**src/rtl/dd_scan_receiver_if.sv**
```systemverilog
// dd_scan_receiver_if: scanned display inputs (gate/led) and the decoded frame outputs
interface dd_scan_receiver_if #(
    parameter int NUM_DIGITS = 4
);
    logic [NUM_DIGITS-1:0] gate;
    logic [7:0] led;
    logic [4*NUM_DIGITS-1:0] digits;
    logic [NUM_DIGITS-1:0] dp;
    logic [NUM_DIGITS-1:0] digit_err;
    logic frame_valid;
    logic stale;
    logic [7:0] collisions;
    modport master (
        output gate, led,
        input digits, dp, digit_err, frame_valid, stale, collisions
    );
    modport slave (
        input gate, led,
        output digits, dp, digit_err, frame_valid, stale, collisions
    );
endinterface

```
**src/rtl/dd_scan_receiver.sv**
```systemverilog
// dd_scan_receiver: decodes a multiplexed 7-segment scan into per-digit hex frames
// Define DD_SCAN_DP_EN to capture decimal points (led[7]); otherwise dp is 0 and led[7] is ignored.
module dd_scan_receiver #(
    parameter int NUM_DIGITS = 4,
    parameter int SETTLE = 8,
    parameter int TIMEOUT = 4096
) (
    input logic clk,
    input logic rst,
    dd_scan_receiver_if.slave bus
);
    localparam int IW = NUM_DIGITS > 1 ? $clog2(NUM_DIGITS) : 1;
    localparam int CW = $clog2(SETTLE + 1);
    localparam int TW = $clog2(TIMEOUT + 1);
`ifdef DD_SCAN_DP_EN
    localparam logic [7:0] LED_MASK = 8'hFF;
`else
    localparam logic [7:0] LED_MASK = 8'h7F;
`endif
    typedef enum logic [1:0] {ST_IDLE, ST_SETTLE, ST_HOLD} stateT;
    stateT state;
    logic [NUM_DIGITS-1:0] gateR, capGate, seen, pendErr, digErr;
    logic [7:0] ledR, capLed, coll;
    logic [CW-1:0] cnt;
    logic [TW-1:0] tmo;
    logic [NUM_DIGITS-1:0][3:0] pendVal, digVal;
    logic frameValid, oneHot, multiHot, changed, accept;
    logic [IW-1:0] gateIdx;
    logic [4:0] dec;
`ifdef DD_SCAN_DP_EN
    logic [NUM_DIGITS-1:0] pendDp, dpR;
`endif
    // {error, value}; unknown patterns decode to value 0 with error set
    function automatic logic [4:0] decode(input logic [6:0] seg);
        case (seg)
            7'h3F: return 5'h00;
            7'h06: return 5'h01;
            7'h5B: return 5'h02;
            7'h4F: return 5'h03;
            7'h66: return 5'h04;
            7'h6D: return 5'h05;
            7'h7D: return 5'h06;
            7'h07: return 5'h07;
            7'h7F: return 5'h08;
            7'h6F: return 5'h09;
            7'h77: return 5'h0A;
            7'h7C: return 5'h0B;
            7'h39: return 5'h0C;
            7'h5E: return 5'h0D;
            7'h79: return 5'h0E;
            7'h71: return 5'h0F;
            default: return 5'h10;
        endcase
    endfunction
    always_comb begin
        oneHot = gateR != '0 && (gateR & (gateR - 1'b1)) == '0;
        multiHot = gateR != '0 && !oneHot;
        changed = gateR != capGate || ledR != capLed;
        gateIdx = '0;
        for (int i = 0; i < NUM_DIGITS; i++) if (gateR[i]) gateIdx = IW'(i);
        dec = decode(ledR[6:0]);
        accept = oneHot && (state == ST_IDLE || changed ? SETTLE == 1 : state == ST_SETTLE && int'(cnt) + 1 >= SETTLE);
    end
    always_ff @(posedge clk or negedge rst) begin
        if (!rst) begin
            gateR <= '0;
            ledR <= '0;
            capGate <= '0;
            capLed <= '0;
            cnt <= '0;
            state <= ST_IDLE;
        end else begin
            gateR <= bus.gate;
            ledR <= bus.led & LED_MASK;
            if (!oneHot) begin
                state <= ST_IDLE;
            end else if (state == ST_IDLE || changed) begin
                state <= accept ? ST_HOLD : ST_SETTLE;
                cnt <= CW'(1);
                capGate <= gateR;
                capLed <= ledR;
            end else if (state == ST_SETTLE) begin
                state <= accept ? ST_HOLD : ST_SETTLE;
                cnt <= cnt + 1'b1;
            end
        end
    end
    // Frame copy reads the old pending buffer, so a same-cycle acceptance lands in the next frame
    always_ff @(posedge clk or negedge rst) begin
        if (!rst) begin
            seen <= '0;
            pendVal <= '0;
            pendErr <= '0;
            digVal <= '0;
            digErr <= '0;
            frameValid <= 1'b0;
            tmo <= '0;
            coll <= '0;
`ifdef DD_SCAN_DP_EN
            pendDp <= '0;
            dpR <= '0;
`endif
        end else begin
            frameValid <= &seen;
            seen <= (seen & {NUM_DIGITS{~&seen}}) | (gateR & {NUM_DIGITS{accept}});
            if (&seen) begin
                digVal <= pendVal;
                digErr <= pendErr;
`ifdef DD_SCAN_DP_EN
                dpR <= pendDp;
`endif
            end
            if (accept) begin
                pendVal[gateIdx] <= dec[3:0];
                pendErr[gateIdx] <= dec[4];
`ifdef DD_SCAN_DP_EN
                pendDp[gateIdx] <= ledR[7];
`endif
            end
            tmo <= frameValid ? '0 : tmo + TW'(tmo != TW'(TIMEOUT));
            coll <= coll + 8'(multiHot && coll != 8'hFF);
        end
    end
    assign bus.digits = digVal;
    assign bus.digit_err = digErr;
    assign bus.frame_valid = frameValid;
    assign bus.stale = tmo == TW'(TIMEOUT);
    assign bus.collisions = coll;
`ifdef DD_SCAN_DP_EN
    assign bus.dp = dpR;
`else
    assign bus.dp = '0;
`endif
endmodule
```
**src/flat_wrapper.sv**
```systemverilog
// flat-port wrapper written by rule: the top's interface ports become plain ports
module dd_scan_receiver_flat 
#(
    parameter int NUM_DIGITS = 4,
    parameter int SETTLE = 8,
    parameter int TIMEOUT = 4096
)
  (clk, rst, bus_gate, bus_led, bus_digits, bus_dp, bus_digit_err, bus_frame_valid, bus_stale, bus_collisions);
  dd_scan_receiver_if #(.NUM_DIGITS(NUM_DIGITS)) bus_i ();
  input logic clk;
  input logic rst;
  input wire logic [$bits(bus_i.gate)-1:0] bus_gate;
  input wire logic [$bits(bus_i.led)-1:0] bus_led;
  output wire logic [$bits(bus_i.digits)-1:0] bus_digits;
  output wire logic [$bits(bus_i.dp)-1:0] bus_dp;
  output wire logic [$bits(bus_i.digit_err)-1:0] bus_digit_err;
  output wire logic [$bits(bus_i.frame_valid)-1:0] bus_frame_valid;
  output wire logic [$bits(bus_i.stale)-1:0] bus_stale;
  output wire logic [$bits(bus_i.collisions)-1:0] bus_collisions;
  assign bus_i.gate = bus_gate;
  assign bus_i.led = bus_led;
  assign bus_digits = bus_i.digits;
  assign bus_dp = bus_i.dp;
  assign bus_digit_err = bus_i.digit_err;
  assign bus_frame_valid = bus_i.frame_valid;
  assign bus_stale = bus_i.stale;
  assign bus_collisions = bus_i.collisions;
  dd_scan_receiver #(.NUM_DIGITS(NUM_DIGITS), .SETTLE(SETTLE), .TIMEOUT(TIMEOUT)) u_core (.clk(clk), .rst(rst), .bus(bus_i));
endmodule
```
**config.mk**
```make
export PLATFORM = ihp-sg13g2
export DESIGN_NAME = dd_scan_receiver_flat
export DESIGN_NICKNAME = d
export VERILOG_FILES = /design/src/rtl/dd_scan_receiver_if.sv /design/src/rtl/dd_scan_receiver.sv /design/src/flat_wrapper.sv
export SDC_FILE = /design/constraint.sdc
export NUM_CORES = 1
export LEC_CHECK = 0
export BUFFER_PORTS_ARGS = -buffer_cell sg13g2_buf_2
export CORE_ASPECT_RATIO = 0.9
export CORE_MARGIN = 20
export CORE_UTILIZATION = 32
export CTS_BUF_LIST = sg13g2_buf_8
export DETAILED_ROUTE_END_ITERATION = 12
export PLACE_DENSITY = 0.48
export SETUP_SLACK_MARGIN = 0.5
export SYNTH_ARGS = -nofsm -noshare
export SYNTH_HDL_FRONTEND = slang
export SYNTH_SLANG_ARGS = --single-unit
```
**constraint.sdc**
```tcl
create_clock -name clk -period 1.5 [get_ports clk]
set_input_delay 0.075 -clock clk [delete_from_list [all_inputs] [get_ports clk]]
set_output_delay 0.075 -clock clk [all_outputs]
set_load 0.02 [all_outputs]
```
**ihp-sg13g2_excerpts/config.mk**
```make
# Some lines of ihp-sg13g2/config.mk
# The design's config.mk overrides what is set with ?=.
export DONT_USE_CELLS += \
sg13g2_lgcp_1 \
sg13g2_sighold \
sg13g2_slgcp_1 \
sg13g2_dfrbp_2
export MIN_ROUTING_LAYER    ?= Metal2
export MAX_ROUTING_LAYER    ?= Metal5
```
**ihp-sg13g2_excerpts/tech.lef**
```lef
# Some lines of ihp-sg13g2/lef/sg13g2_tech.lef
LAYER Metal1
  TYPE ROUTING ;
  DIRECTION HORIZONTAL ;
  PITCH 0.42 ;
  WIDTH 0.16 ;
END Metal1
LAYER Metal2
  TYPE ROUTING ;
  DIRECTION VERTICAL ;
  PITCH 0.48 ;
  WIDTH 0.20 ;
END Metal2
LAYER Metal3
  TYPE ROUTING ;
  DIRECTION HORIZONTAL ;
  PITCH 0.42 ;
  WIDTH 0.20 ;
END Metal3
LAYER Metal4
  TYPE ROUTING ;
  DIRECTION VERTICAL ;
  PITCH 0.48 ;
  WIDTH 0.20 ;
END Metal4
LAYER Metal5
  TYPE ROUTING ;
  DIRECTION HORIZONTAL ;
  PITCH 0.42 ;
  WIDTH 0.20 ;
END Metal5
# Some lines of ihp-sg13g2/lef/sg13g2_stdcell.lef
SITE CoreSite
  CLASS CORE ;
  SIZE 0.48 BY 3.78 ;
END CoreSite
```
**ihp-sg13g2_excerpts/setRC.tcl**
```tcl
# Some lines of ihp-sg13g2/setRC.tcl
# Resistance in kohm and capacitance in pF, per um of wire. Final timing uses extracted values instead.
set_layer_rc -layer Metal2 -resistance 2.53519E-03 -capacitance 1.69121E-04
set_layer_rc -layer Metal3 -resistance 1.54329E-03 -capacitance 1.82832E-04
set_layer_rc -layer Metal4 -resistance 6.31424E-04 -capacitance 1.66454E-04
set_layer_rc -layer Metal5 -resistance 6.84051E-04 -capacitance 8.57431E-05
set_wire_rc -signal -resistance 2.07259E-03 -capacitance 1.73072E-04
set_wire_rc -clock -resistance 2.48603E-03 -capacitance 1.44812E-04
```
**ihp-sg13g2_excerpts/cells.lib**
```liberty
/* Excerpt of the cell library that the flow read, with its values unchanged. Cells: for some kinds
   of gate, the type with the most instances after synthesis (run 1). Some cells of the worst setup
   path after layout (run 1) are included. Some of that path's arcs have their delay table, with
   only the index points near the path's slews and loads. Where several tables fit an arc's edges,
   the slowest sets its delay; tables that set no delay on this path are left out. Other cells,
   attributes and tables are omitted. */
/* ihp-sg13g2/lib/sg13g2_stdcell_typ_1p20V_25C.lib */
library (sg13g2_stdcell_typ_1p20V_25C) {
  delay_model : table_lookup;
  capacitive_load_unit (1,pf);
  leakage_power_unit : "1pW";
  time_unit : "1ns";
  voltage_unit : "1V";
  nom_temperature : 25;
  nom_voltage : 1.2;
  operating_conditions (sg13g2_stdcell_typ_1p20V_25C) {
    process : 1;
    temperature : 25;
    voltage : 1.2;
  }
  lu_table_template (TIMING_DELAY_7x7ds1) {
    variable_1 : input_net_transition;
    variable_2 : total_output_net_capacitance;
  }
  cell (sg13g2_buf_1) {
    area : 7.2576;
    pin (X) {
      direction : "output";
      function : "A";
      timing () {
        related_pin : "A";
        timing_sense : positive_unate;
        timing_type : combinational;
        cell_rise (TIMING_DELAY_7x7ds1) {
          index_1 ("0.174, 0.3294");
          index_2 ("0.001, 0.0234");
          values ( \
            "0.103788, 0.170779", \
            "0.132908, 0.202704" \
          );
        }
      }
    }
    pin (A) {
      direction : "input";
      capacitance : 0.00226339;
    }
  }
  cell (sg13g2_dfrbpq_1) {
    area : 48.9888;
    cell_leakage_power : 510.516;
    pin (Q) {
      direction : "output";
      function : "IQ";
    }
    pin (CLK) {
      direction : "input";
      capacitance : 0.00276968;
    }
    pin (D) {
      direction : "input";
      capacitance : 0.00141962;
    }
    pin (RESET_B) {
      direction : "input";
      capacitance : 0.00508666;
    }
    ff (IQ,IQN) {
      clear : "RESET_B'";
      clocked_on : "CLK";
      next_state : "D";
    }
  }
  cell (sg13g2_dfrbpq_2) {
    area : 50.8032;
    pin (Q) {
      direction : "output";
      function : "IQ";
      timing () {
        related_pin : "CLK";
        timing_sense : non_unate;
        timing_type : rising_edge;
        cell_rise (TIMING_DELAY_7x7ds1) {
          index_1 ("0.0186, 0.0966, 0.174");
          index_2 ("0.001, 0.0468, 0.078");
          values ( \
            "0.167479, 0.239245, 0.282804", \
            "0.205028, 0.276785, 0.320311", \
            "0.230715, 0.302456, 0.345941" \
          );
        }
      }
    }
    pin (CLK) {
      direction : "input";
      capacitance : 0.00277906;
    }
    pin (D) {
      direction : "input";
      capacitance : 0.00142328;
    }
    pin (RESET_B) {
      direction : "input";
      capacitance : 0.00513072;
    }
    ff (IQ,IQN) {
      clear : "RESET_B'";
      clocked_on : "CLK";
      next_state : "D";
    }
  }
  cell (sg13g2_mux2_1) {
    area : 18.144;
    cell_leakage_power : 246.339;
    pin (X) {
      direction : "output";
      function : "(!S*A0)+(S*A1)";
      timing () {
        related_pin : "S";
        timing_sense : negative_unate;
        timing_type : combinational;
        when : "(A0 * !A1)";
        cell_rise (TIMING_DELAY_7x7ds1) {
          index_1 ("0.0186, 0.0966");
          index_2 ("0.001, 0.0234, 0.039");
          values ( \
            "0.115562, 0.184804, 0.228487", \
            "0.148863, 0.218209, 0.261906" \
          );
        }
      }
    }
    pin (A0) {
      direction : "input";
      capacitance : 0.00278055;
    }
    pin (A1) {
      direction : "input";
      capacitance : 0.00288461;
    }
    pin (S) {
      direction : "input";
      capacitance : 0.00505031;
    }
  }
  cell (sg13g2_nand3_1) {
    area : 9.072;
    pin (Y) {
      direction : "output";
      function : "!(A*B*C)";
      timing () {
        related_pin : "A";
        timing_sense : negative_unate;
        timing_type : combinational;
        cell_fall (TIMING_DELAY_7x7ds1) {
          index_1 ("0.0186, 0.0966, 0.174");
          index_2 ("0.001, 0.0234");
          values ( \
            "0.0439296, 0.180243", \
            "0.0694206, 0.217081", \
            "0.0856332, 0.252329" \
          );
        }
      }
    }
    pin (A) {
      direction : "input";
      capacitance : 0.00287977;
    }
    pin (B) {
      direction : "input";
      capacitance : 0.00300949;
    }
    pin (C) {
      direction : "input";
      capacitance : 0.00297917;
    }
  }
  cell (sg13g2_nor2_1) {
    area : 7.2576;
    cell_leakage_power : 82.9235;
    pin (Y) {
      direction : "output";
      function : "!(A+B)";
    }
    pin (A) {
      direction : "input";
      capacitance : 0.00304068;
    }
    pin (B) {
      direction : "input";
      capacitance : 0.00291906;
    }
  }
  cell (sg13g2_nor3_2) {
    area : 16.3296;
    pin (Y) {
      direction : "output";
      function : "!(A+B+C)";
      timing () {
        related_pin : "C";
        timing_sense : negative_unate;
        timing_type : combinational;
        cell_rise (TIMING_DELAY_7x7ds1) {
          index_1 ("0.0186, 0.0966, 0.174");
          index_2 ("0.001, 0.0468, 0.078");
          values ( \
            "0.0462979, 0.253526, 0.390759", \
            "0.0695274, 0.282839, 0.420789", \
            "0.0837911, 0.313448, 0.451341" \
          );
        }
      }
    }
    pin (A) {
      direction : "input";
      capacitance : 0.00575969;
    }
    pin (B) {
      direction : "input";
      capacitance : 0.0057518;
    }
    pin (C) {
      direction : "input";
      capacitance : 0.00557185;
    }
  }
  cell (sg13g2_xnor2_1) {
    area : 14.5152;
    cell_leakage_power : 194.767;
    pin (Y) {
      direction : "output";
      function : "!(A^B)";
    }
    pin (A) {
      direction : "input";
      capacitance : 0.00562179;
    }
    pin (B) {
      direction : "input";
      capacitance : 0.00508831;
    }
  }
}
```
Cells and area after synthesis (run 1), for the excerpt's cell types --
Cells by type:
- dfrbpq_1 | number 94, area 4604.9 µm²
- mux2_1 | number 51, area 925.3 µm²
- nor2_1 | number 25, area 181.4 µm²
- xnor2_1 | number 18, area 261.3 µm²
- buf_1 | number 15, area 108.9 µm²
- nand3_1 | number 13, area 117.9 µm²
- nor3_2 | number 1, area 16.3 µm²
- other types (26) | number 150, area 1560.2 µm²
- all cells | number 367, area 7776.4 µm²

Cell delays on the worst setup path of the routed design (run 1) --
Extracted parasitics: loads include the wires, and delays are computed at the effective capacitance, not at the whole load.
Launch: path kind reg2reg, clock arrival at the launching flip-flop 0.2267 ns
Arc by arc:
- dfrbpq_2 | pins CLK to Q, edges rise to rise, input wire delay 0.0000 ns, input slew 0.0329 ns, output load 0.0111 pF, arc delay 0.1902 ns
- xnor2_1 | pins A to Y, edges rise to rise, input wire delay 0.0001 ns, input slew 0.0366 ns, output load 0.0188 pF, arc delay 0.1661 ns
- buf_1 | pins A to X, edges rise to rise, input wire delay 0.0005 ns, input slew 0.1789 ns, output load 0.0041 pF, arc delay 0.1139 ns
- nand4_1 | pins B to Y, edges rise to fall, input wire delay 0.0000 ns, input slew 0.0326 ns, output load 0.0079 pF, arc delay 0.1306 ns
- nor3_2 | pins C to Y, edges fall to rise, input wire delay 0.0001 ns, input slew 0.1275 ns, output load 0.0116 pF, arc delay 0.1260 ns
- nand3_1 | pins A to Y, edges rise to fall, input wire delay 0.0000 ns, input slew 0.1182 ns, output load 0.0072 pF, arc delay 0.1160 ns
- buf_4 | pins A to X, edges fall to fall, input wire delay 0.0001 ns, input slew 0.0940 ns, output load 0.0437 pF, arc delay 0.1280 ns
- mux2_1 | pins S to X, edges fall to rise, input wire delay 0.0005 ns, input slew 0.0483 ns, output load 0.0027 pF, arc delay 0.1334 ns
End of the path: arrival time 1.3325 ns, required time 1.6102 ns, path slack 0.2777 ns

==> results of run 1 <==
## worst min-delay path by stage
stage               depth (start not counted)            endpoint        start
floorplan                                   0     u_core.gateR[0]  bus_gate[0]
global placement                            1     u_core.gateR[1]  bus_gate[1]
detailed placement                          1     u_core.gateR[2]  bus_gate[2]
CTS                                         2  u_core.pendVal[13]          rst
global route                                2  u_core.pendVal[13]          rst
finish                                      2  u_core.pendVal[13]          rst
## report_power, final
part	internal, mW	switching, mW
logic	0.272	0.300
clock network	0.856	0.640
registers	3.58	0.0703
total	4.71	1.01
## metrics by stage
| stage | total power [mW] | utilization |
|---|---|---|
| 3_5_place_dp | 4.15 | 0.353 |
| 5_1_grt | 5.93 | 0.402 |
| 3_3_place_gp | 4.14 | 0.353 |
| 6_report | 5.72 | 0.402 |
| 2_1_floorplan | 3.97 | - |
| 4_1_cts | 5.74 | 0.395 |
## area by class of cell
| class | count | share of cell area |
|---|---|---|
| Clock buffer | 17 | 0.0423 |
| Sequential cell | 94 | 0.490 |
| Clock inverter | 15 | 0.00861 |
| Timing Repair Buffer | 141 | 0.137 |
| Tie cell | 4 | 0.00306 |
| Multi-Input combinational cell | 235 | 0.311 |
| Inverter | 15 | 0.00861 |
## kinds of logic (layout without fill, tap and decap cells)
kind of cell	after synthesis	in the layout	synth area share
XOR/XNOR	31	31	0.0579
buffers and inverters	37	188	0.0415
multiplexers	52	52	0.122
flip-flops	94	94	0.592
AO/OA/AOI/OAI	33	33	0.0413
AND/OR/NAND/NOR	119	119	0.145
other	1	4	0.000933
## synthesized netlist by cell type (2+ instances only)
cell type	n
dfrbpq_1	94
mux2_1	51
nor2_1	25
o21ai_1	18
xnor2_1	18
buf_1	15
inv_1	15
nand4_1	15
nand3_1	13
xor2_1	13
nand2_1	12
and2_1	9
a21oi_1	7
nor2b_1	7
nor3_1	6
or2_1	6
nand3b_1	5
nor4_1	5
a21o_1	4
a22oi_1	4
and4_1	4
buf_8	4
nand2b_1	4
buf_4	2
or3_1	2
or4_1	2
## metal layers
layer   global-route usage  routed length (µm)  up-vias
Metal5                   0                   0        -
Metal4                   0                 203        0
Metal3              0.0788                5900       47
Metal2               0.106                6640     1327
Metal1                   -                   -     1634
## state kept, by name, indices dropped and copies added (netlist names)
register / count
u_core.capGate: 4
u_core.seen: 4
u_core.gateR: 4
u_core.bus.frame_valid: 1
u_core.bus.collisions: 8
u_core.pendErr: 4
u_core.ledR: 7
u_core.capLed: 7
u_core.bus.digit_err: 4
u_core.tmo: 13
u_core.bus.digits: 16
u_core.cnt: 4
u_core.pendVal: 16
u_core.state: 2
## repair_timing
item | CTS | global route
pin swaps | 17 | 16
endpoints found under the hold margin | 11 | 0
setup endpoints to repair | 73 | 55
setup buffers | 28 | 14
gates resized for setup | 29 | 19
hold buffers | 11 | 0
==> flow_metrics.tcl, run 1 <==
set metrics [dict create \
    status "finished with violations" \
    failed_checks "fanout limit" \
    place_inst 436 \
    power.leakage_nw 937 \
    ff2ff_path_depth 7 \
    die-area_um2 38400 \
    dpl-instance-area_um2 8320 \
    core_um2 23600 \
    worstPathCellList "xnor2_1, buf_1, nand4_1, nor3_2, nand3_1, buf_4, mux2_1" \
    tightest_slew_ns 0.224 \
    insertedDiodeCount 0 \
    ff2ff_setup_slack_ns 0.28 \
    dr_total_vias 3008 \
    setup_slack_ns 0.278 \
    power_density_nw_per_um2 604 \
    crit_end "u_core.pendVal[12]" \
    drc_errors 0 \
    yosys.area.top_type_share 0.592 \
    synth-main-ff-cell "dfrbpq_1" \
    holdWs_ns 0.254 \
    clkSinkCount 94 \
    dpl.hpwl_mm 9.27 \
    area_growth_pct 21.9 \
    period_share 0.815 \
    synth_seq_cells 94 \
    crit_path_start "u_core.ledR[0]" \
    critical_path_class "flip-flop to flip-flop" \
    antenna_found_initial 0 \
    gp_congestion 0.497 \
    maxSlewViolCount 0 \
    worst_r2r_endpoint "u_core.pendVal[12]" \
    drt_iter0_drc 100 \
    ys_types 33 \
    crit_family "simple AND/OR/NAND/NOR gates" \
    cp_data_arrival_time_ns 1.33 \
    htree_levels 4 \
    pre_cts_ws_ns 0.130 \
    fin_crit_ns 1.22 \
    path_clk_slew_ns 0.03 \
    rsz0062_at_grt "true" \
    path_buf_inv 2 \
    grt-ovfl-total 0 \
    max_cap_viol_count 0 \
    crit_slowest_cell "dfrbpq_2" \
    layout_common_cells "dfrbpq_1 (73), buf_1 (64), buf_2 (59), mux2_1 (51), inv_1 (30)" \
    fmax_mhz 818 \
    yosys.area.top_type "dfrbpq_1" \
    fin_cells 521 \
    cts_buffers 17 \
    hold_class "input port to asynchronous set/reset pin" \
    drive_gt1_frac 0.242 \
    mostFrequentLayoutCell "dfrbpq_1" \
    regArea_um2 4640 \
    final_hold_viol_count 0 \
    insertion_delay_ns 0.23 \
    skew_ns 0.00518 \
    routedWlPerCell_um 24.5 \
    fin_nets 522 \
    grtUsageTotal 0.0456 \
    final-setup-viol-count 0 \
    grt_start_max_net_pins 17 \
    root_buffer "buf_8" \
    nFillCells 1441 \
    crit_required_ns 1.61 \
    grt_pass1_vias 3224 \
    n_tap_cell 0 \
    rows 38 \
    ir_drop_uv 8120 \
    ys_seq_area_frac 0.592 \
    worst-path-stages 7 \
    syn_inst 367 \
    fin_area_um2 9480 \
    avgViaCountPerCell 5.77 \
    cp-end-kind "flip-flop" \
    die_h_um 188 \
    clockBufferDepth 2 \
    start_util 0.330 \
    avgSynthCellArea_um2 21.2 \
    io_buffers 42 \
    cp-start-kind "flip-flop" \
    syn_area_um2 7780 \
    cts_tree "built" \
    io_pins 48 \
    ys_warn_count 1 \
    cpPeakStageDelay_ns 0.19 \
    grt_pass1_wl_mm 20.3 \
    r2r-start "u_core.ledR[0]" \
    postRouteAntennaNets 0 \
    drt-total-wl_mm 12.7 \
    drv_fanout 1 \
    die_w_um 204 \
    tns_ns 0 \
    relSlewSlack 0.911 \
    multi_input_area_um2 2940 \
    netlist_top_cells_area "dfrbpq_1 (59%), mux2_1 (12%), xnor2_1 (3.4%)" \
    cp_max_fo 6 \
    dr.pass1.iters 4 \
]
Power figures use the tool's default switching activity.
==> run 2: changes to the inputs <==
--- a/config.mk
+++ b/config.mk
@@ -5,13 +5,14 @@
 export SDC_FILE = /design/constraint.sdc
 export NUM_CORES = 1
 export LEC_CHECK = 0
+export ABC_AREA = 1
 export BUFFER_PORTS_ARGS = -buffer_cell sg13g2_buf_2
 export CORE_ASPECT_RATIO = 0.9
 export CORE_MARGIN = 20
 export CORE_UTILIZATION = 32
 export CTS_BUF_LIST = sg13g2_buf_8
 export DETAILED_ROUTE_END_ITERATION = 12
-export PLACE_DENSITY = 0.48
+export PLACE_DENSITY = 0.49
 export SETUP_SLACK_MARGIN = 0.5
 export SYNTH_ARGS = -nofsm -noshare
 export SYNTH_HDL_FRONTEND = slang
==> constraint.sdc (replaced) <==
create_clock -name clk -period 1.1 [get_ports clk]
set_input_delay 0.055 -clock clk [delete_from_list [all_inputs] [get_ports clk]]
set_output_delay 0.055 -clock clk [all_outputs]
set_load 0.02 [all_outputs]
==> run 2 against run 1 <==
- the flow finishes with violations (fanout limit, setup timing)
- count of clock-buffer cells in the layout is the same
- power increased by 43%
- register-to-register slack worse by 0.54 ns
- worst hold slack got worse by 0.19 ns
- first-iteration DRC count rose by 56%
==> flow_metrics.tcl, run 2 <==
set metrics [dict create \
    final_hold_viol_count 0 \
    crit_required_ns 1.20 \
    drt-total-wl_mm 16.4 \
    gp_congestion 0.484 \
    total_power_mw 8.20 \
    avgViaCountPerCell 5.18 \
    synth-main-ff-cell "dfrbpq_1" \
    nFillCells 1453 \
    clkSinkCount 94 \
    htree_levels 4 \
    max_cap_viol_count 0 \
    ir_drop_uv 12600 \
    avgSynthCellArea_um2 16.4 \
    yosys.area.top_type_share 0.569 \
    rows 39 \
    n_tap_cell 0 \
    ys_warn_count 1 \
    drive_gt1_frac 0.390 \
    power_density_nw_per_um2 690 \
    worstPathCellList "inv_2, buf_1, nor2_2, nor2_2, nand2_2, nor2_2, nand3_1, nor3_2, nand2_2, nor2_2, buf_2, nand2_2, o21ai_1" \
    metal3_length_mm 6.93 \
    hold_class "input port to asynchronous set/reset pin" \
    cpPeakStageDelay_ns 0.20 \
    grt_start_max_net_pins 17 \
    final-setup-viol-count 55 \
    rsz0062_at_grt "true" \
    critical_path_class "flip-flop to flip-flop" \
    dr.pass1.iters 4 \
    routedWlPerCell_um 21.4 \
    grtUsageTotal 0.0567 \
    drv_fanout 1 \
    synth_simple_gate_area_frac 0.246 \
    cp-start-kind "flip-flop" \
    mostFrequentLayoutCell "buf_1" \
    die_w_um 208 \
    die_h_um 191 \
    synth_xor_area_frac 0.0197 \
    synth_seq_cells 94 \
    insertedDiodeCount 0 \
    grt_pass1_vias 4130 \
    cp_max_fo 3 \
    synth_top_cells_by_count "nand2_1 (102), dfrbpq_1 (94), nor2_1 (60)" \
    fin_area_um2 11900 \
    metal2_length_mm 9.20 \
    drc_errors 0 \
    cts_tree "built" \
    synth_most_common_cell "nand2_1" \
    routed.top_layer "Metal4" \
    root_buffer "buf_8" \
    tightest_slew_ns 0.238 \
    fmax_mhz 733 \
    ff2ff_setup_slack_ns -0.26 \
    ys_types 30 \
    fin_crit_ns 1.36 \
    netlist_top_cells_area "dfrbpq_1 (57%), nand2_1 (9.1%), nor2_1 (5.4%)" \
    dpl-instance-area_um2 9530 \
    insertion_delay_ns 0.24 \
    io_buffers 42 \
    grt-ovfl-total 0 \
    maxSlewViolCount 0 \
    crit_family "simple AND/OR/NAND/NOR gates" \
    path_buf_inv 3 \
    drt_iter0_drc 156 \
    status "finished with violations" \
    area_growth_pct 46.9 \
    place_inst 660 \
    setup_slack_ns -0.263 \
    synth_compound_area_frac 0.0538 \
    clockBufferDepth 2 \
    syn_area_um2 8100 \
    period_share 1.24 \
    syn_inst 495 \
    power.leakage_nw 893 \
    skew_ns 0.00957 \
    crit_slowest_cell "dfrbpq_2" \
    synth_comb_area_leader "simple AND/OR/NAND/NOR gates" \
    postRouteAntennaNets 0 \
    cp-end-kind "flip-flop" \
    relSlewSlack 0.905 \
    start_util 0.328 \
    fin_cells 765 \
    core_um2 24700 \
    fin_nets 767 \
    cts_buffers 17 \
    path_clk_slew_ns 0.03 \
    dpl.hpwl_mm 11.7 \
    failed_checks "fanout limit, setup timing" \
    synthMuxAreaShare 0.0358 \
    antenna_found_initial 0 \
    yosys.area.top_type "dfrbpq_1" \
    grt_pass1_wl_mm 25.9 \
    crit_path_frequent_cell "nor2_2" \
    io_pins 48 \
    cp_data_arrival_time_ns 1.46 \
    ys_seq_area_frac 0.569 \
    dr_total_vias 3965 \
    die-area_um2 39700 \
    wl_metal4_um 278 \
    layout_common_cells "buf_1 (140), buf_8 (63), nand2_1 (59), inv_1 (53), buf_2 (49)" \
]
==> run 2: final timing paths <==
kind                                   start                 end  cells after the start
max                         u_core.capLed[4]  u_core.pendVal[12]                     13
min                                      rst       u_core.cnt[3]                      1
max reg2reg                 u_core.capLed[4]  u_core.pendVal[12]                     13
min reg2reg                u_core.pendErr[2]   u_core.pendErr[2]                      2
max in group asynchronous                rst    u_core.capLed[2]                      3
min in group clk                  bus_led[2]      u_core.ledR[2]                      2
==> run 2: metrics by stage <==
stage | hold slack (ns) | util | TNS, ns | worst slack [ns]
floorplan | 0.0871 | - | -2.21 | -0.128
global placement | 0.146 | 0.386 | -8.91 | -0.270
detailed placement | 0.147 | 0.386 | -9.05 | -0.284
CTS | 0.0634 | 0.459 | -7.19 | -0.227
global route | 0.0670 | 0.482 | -15.14 | -0.392
finish | 0.0674 | 0.482 | -8.88 | -0.263
==> run 2: what timing repair did <==
action | in CTS | in global routing
hold buffers | 11 | 0
pin swaps | 31 | 35
resized for setup | 138 | 77
setup endpoints to repair | 106 | 100
setup buffers | 42 | 21
endpoints found under the hold margin | 11 | 0
==> run 2: power breakdown <==
| group | internal [mW] | total (mW) | switching (mW) |
|---|---|---|---|
| Sequential | 4.91 | 5.07 | 0.161 |
| Combinational | 0.580 | 1.06 | 0.481 |
| Clock | 1.17 | 2.08 | 0.910 |
==> run 2: metal layers <==
layer   up-vias  GRT usage
Metal4        0          0
Metal5        -          0
Metal3       50     0.0913
Metal2     1741      0.140
Metal1     2174          -
==> run 2: cell type report <==
class | count | area [µm²] | share of cell area
Clock buffer | 17 | 401 | 0.0337
Timing Repair Buffer | 257 | 3010 | 0.253
Sequential cell | 94 | 4690 | 0.394
Clock inverter | 14 | 76.2 | 0.00641
Tie cell | 4 | 29.0 | 0.00244
Inverter | 61 | 405 | 0.0340
Multi-Input combinational cell | 318 | 3290 | 0.276
==> run 2: kinds of logic (layout without fill, tap and decap cells) <==
family,count (synthesis),count (layout)
AOI/OAI and AO/OA,47,47
xor gates and xnor gates,11,11
buffers and inverters,82,349
DFF,94,94
muxes,16,16
other,1,4
and+or+nand+nor,244,244
==> run 3: changes to the inputs <==
--- a/config.mk
+++ b/config.mk
@@ -9,10 +9,10 @@
 export BUFFER_PORTS_ARGS = -buffer_cell sg13g2_buf_2
 export CORE_ASPECT_RATIO = 0.9
 export CORE_MARGIN = 20
-export CORE_UTILIZATION = 32
+export CORE_UTILIZATION = 45
 export CTS_BUF_LIST = sg13g2_buf_8
 export DETAILED_ROUTE_END_ITERATION = 12
-export PLACE_DENSITY = 0.49
+export PLACE_DENSITY = 0.66
 export SETUP_SLACK_MARGIN = 0.5
 export SYNTH_ARGS = -nofsm -noshare
 export SYNTH_HDL_FRONTEND = slang
==> run 3 against run 2 <==
- the run still ends with fanout limit, setup timing unresolved
- clock power about the same
- largest power group unchanged
- worst hold slack improved by 0.034 ns
- sequential share of layout area up 0.35 points
==> flow_metrics.tcl, run 3 (synthesis gave the netlist of run 2 again) <==
set metrics [dict create \
    routedWlPerCell_um 20.9 \
    max_cap_viol_count 0 \
    ff2ff_path_depth 14 \
    fmax_mhz 752 \
    die_w_um 181 \
    combPwrFrac 0.132 \
    regArea_um2 4690 \
    antenna_found_initial 0 \
    multi_input_area_um2 3320 \
    grt_start_max_net_pins 17 \
    worst_r2r_endpoint "u_core.state[0]" \
    p_switching_mw 1.54 \
    root_buffer "buf_8" \
    n_tap_cell 0 \
    cp-start-kind "flip-flop" \
    ir_drop_uv 15800 \
    nFillCells 772 \
    core_um2 17100 \
    power_density_nw_per_um2 693 \
    fin_cells 753 \
    path_clk_slew_ns 0.03 \
    place_inst 657 \
    fin_crit_ns 1.33 \
    swShare 0.188 \
    power.leakage_nw 438 \
    drive_gt1_frac 0.401 \
    cp_data_arrival_time_ns 1.44 \
    pre_cts_ws_ns -0.341 \
    dr.pass1.iters 4 \
    rows 32 \
    dr_total_vias 3997 \
    internal_power_mw 6.65 \
    tns_ns -8.07 \
    gp_congestion 0.484 \
    drv_fanout 1 \
    grt_pass1_vias 4049 \
    relSlewSlack 0.893 \
    crit_required_ns 1.21 \
    ff2ff_setup_slack_ns -0.23 \
    failed_checks "fanout limit, setup timing" \
    fin_nets 755 \
    grtUsageTotal 0.0681 \
    maxSlewViolCount 0 \
    die-area_um2 30300 \
    total_power_mw 8.19 \
    insertion_delay_ns 0.23 \
    area_growth_pct 45.7 \
    status "finished with violations" \
    period_share 1.21 \
    postRouteAntennaNets 0 \
    final-setup-viol-count 50 \
    clockBufferDepth 2 \
    cts_tree "built" \
    drt-total-wl_mm 15.7 \
    cts_buffers 17 \
    crit_path_start "u_core.gateR[3]" \
    htree_levels 4 \
    pwr-share-clk 0.250 \
    avgViaCountPerCell 5.31 \
    rsz0062_at_grt "true" \
    grt_pass1_wl_mm 24.6 \
    hold_class "input port to asynchronous set/reset pin" \
    clkSinkCount 94 \
    setup_slack_ns -0.229 \
    utilization 0.692 \
    r2r-start "u_core.gateR[3]" \
    cp-end-kind "flip-flop" \
    insertedDiodeCount 0 \
    critical_path_class "flip-flop to flip-flop" \
    power_frac_seq 0.618 \
    die_h_um 167 \
    layout_common_cells "buf_1 (135), buf_8 (67), nand2_1 (62), inv_1 (51), dfrbpq_2 (49)" \
    io_buffers 42 \
    tightest_slew_ns 0.269 \
    final_hold_viol_count 0 \
    io_pins 48 \
    grt-ovfl-total 0 \
    skew_ns 0.00714 \
    start_util 0.474 \
    dpl.hpwl_mm 10.9 \
    cp_max_fo 3 \
    mostFrequentLayoutCell "buf_1" \
    drc_errors 0 \
    drt_iter0_drc 143 \
]
[run 3: worst max-delay path by stage]
stage,end,slack [ns]
detailed placement,u_core.pendVal[14],-0.34
floorplan,u_core.pendErr[3],-0.13
CTS,u_core.state[0],-0.22
finish,u_core.state[0],-0.23
global route,u_core.state[0],-0.35
global placement,u_core.pendErr[3],-0.27
[run 3: repair_timing]
item | CTS | global route
hold buffers | 11 | 0
hold endpoints to repair | 11 | 0
setup buffers | 31 | 23
pin swaps | 33 | 26
endpoints found under the setup margin | 100 | 109
gates resized for setup | 123 | 102
[run 3: final cells by class]
type,instances,area share
clock buffers,17,0.0340
clock inverters,14,0.00646
inverters,61,0.0355
multi-input cells,318,0.281
flip-flops and latches,94,0.398
tie cells,4,0.00246
repair buffers,245,0.243
[run 3: worst max-delay path, cell delays in order (launching register included)]
cell	delay, ns
dfrbpq_2	0.21
nor2_1	0.08
nor2_2	0.06
nand2_1	0.05
nor2_1	0.06
nand3_1	0.07
buf_4	0.09
nor3_2	0.11
buf_1	0.10
buf_1	0.07
buf_1	0.06
buf_1	0.06
buf_1	0.06
nand2b_1	0.06
o21ai_1	0.05
[run 3: through the flow]
step | area (µm²) | hold slack, ns
after floorplan | 8280 | 0.0871
after global placement | 9490 | 0.146
after detailed placement | 9490 | 0.146
after CTS | 11100 | 0.0939
after global routing | 11800 | 0.0906
final | 11800 | 0.102
[run 3: routing by layer]
metal   global-route usage  routed length, µm
Metal2               0.173               8840
Metal3               0.107               6490
Metal4                   0                413
Metal5                   0                  0
[run 3: power groups by stage]
stage / clock, mW / sequential [mW] / combinational (mW)
after floorplan: 0 / 5.09 / 0.338
after global placement: 0 / 5.03 / 0.739
after detailed placement: 0 / 5.04 / 0.755
after CTS: 2.10 / 5.04 / 0.976
after global routing: 2.22 / 5.08 / 1.17
final: 2.05 / 5.06 / 1.08
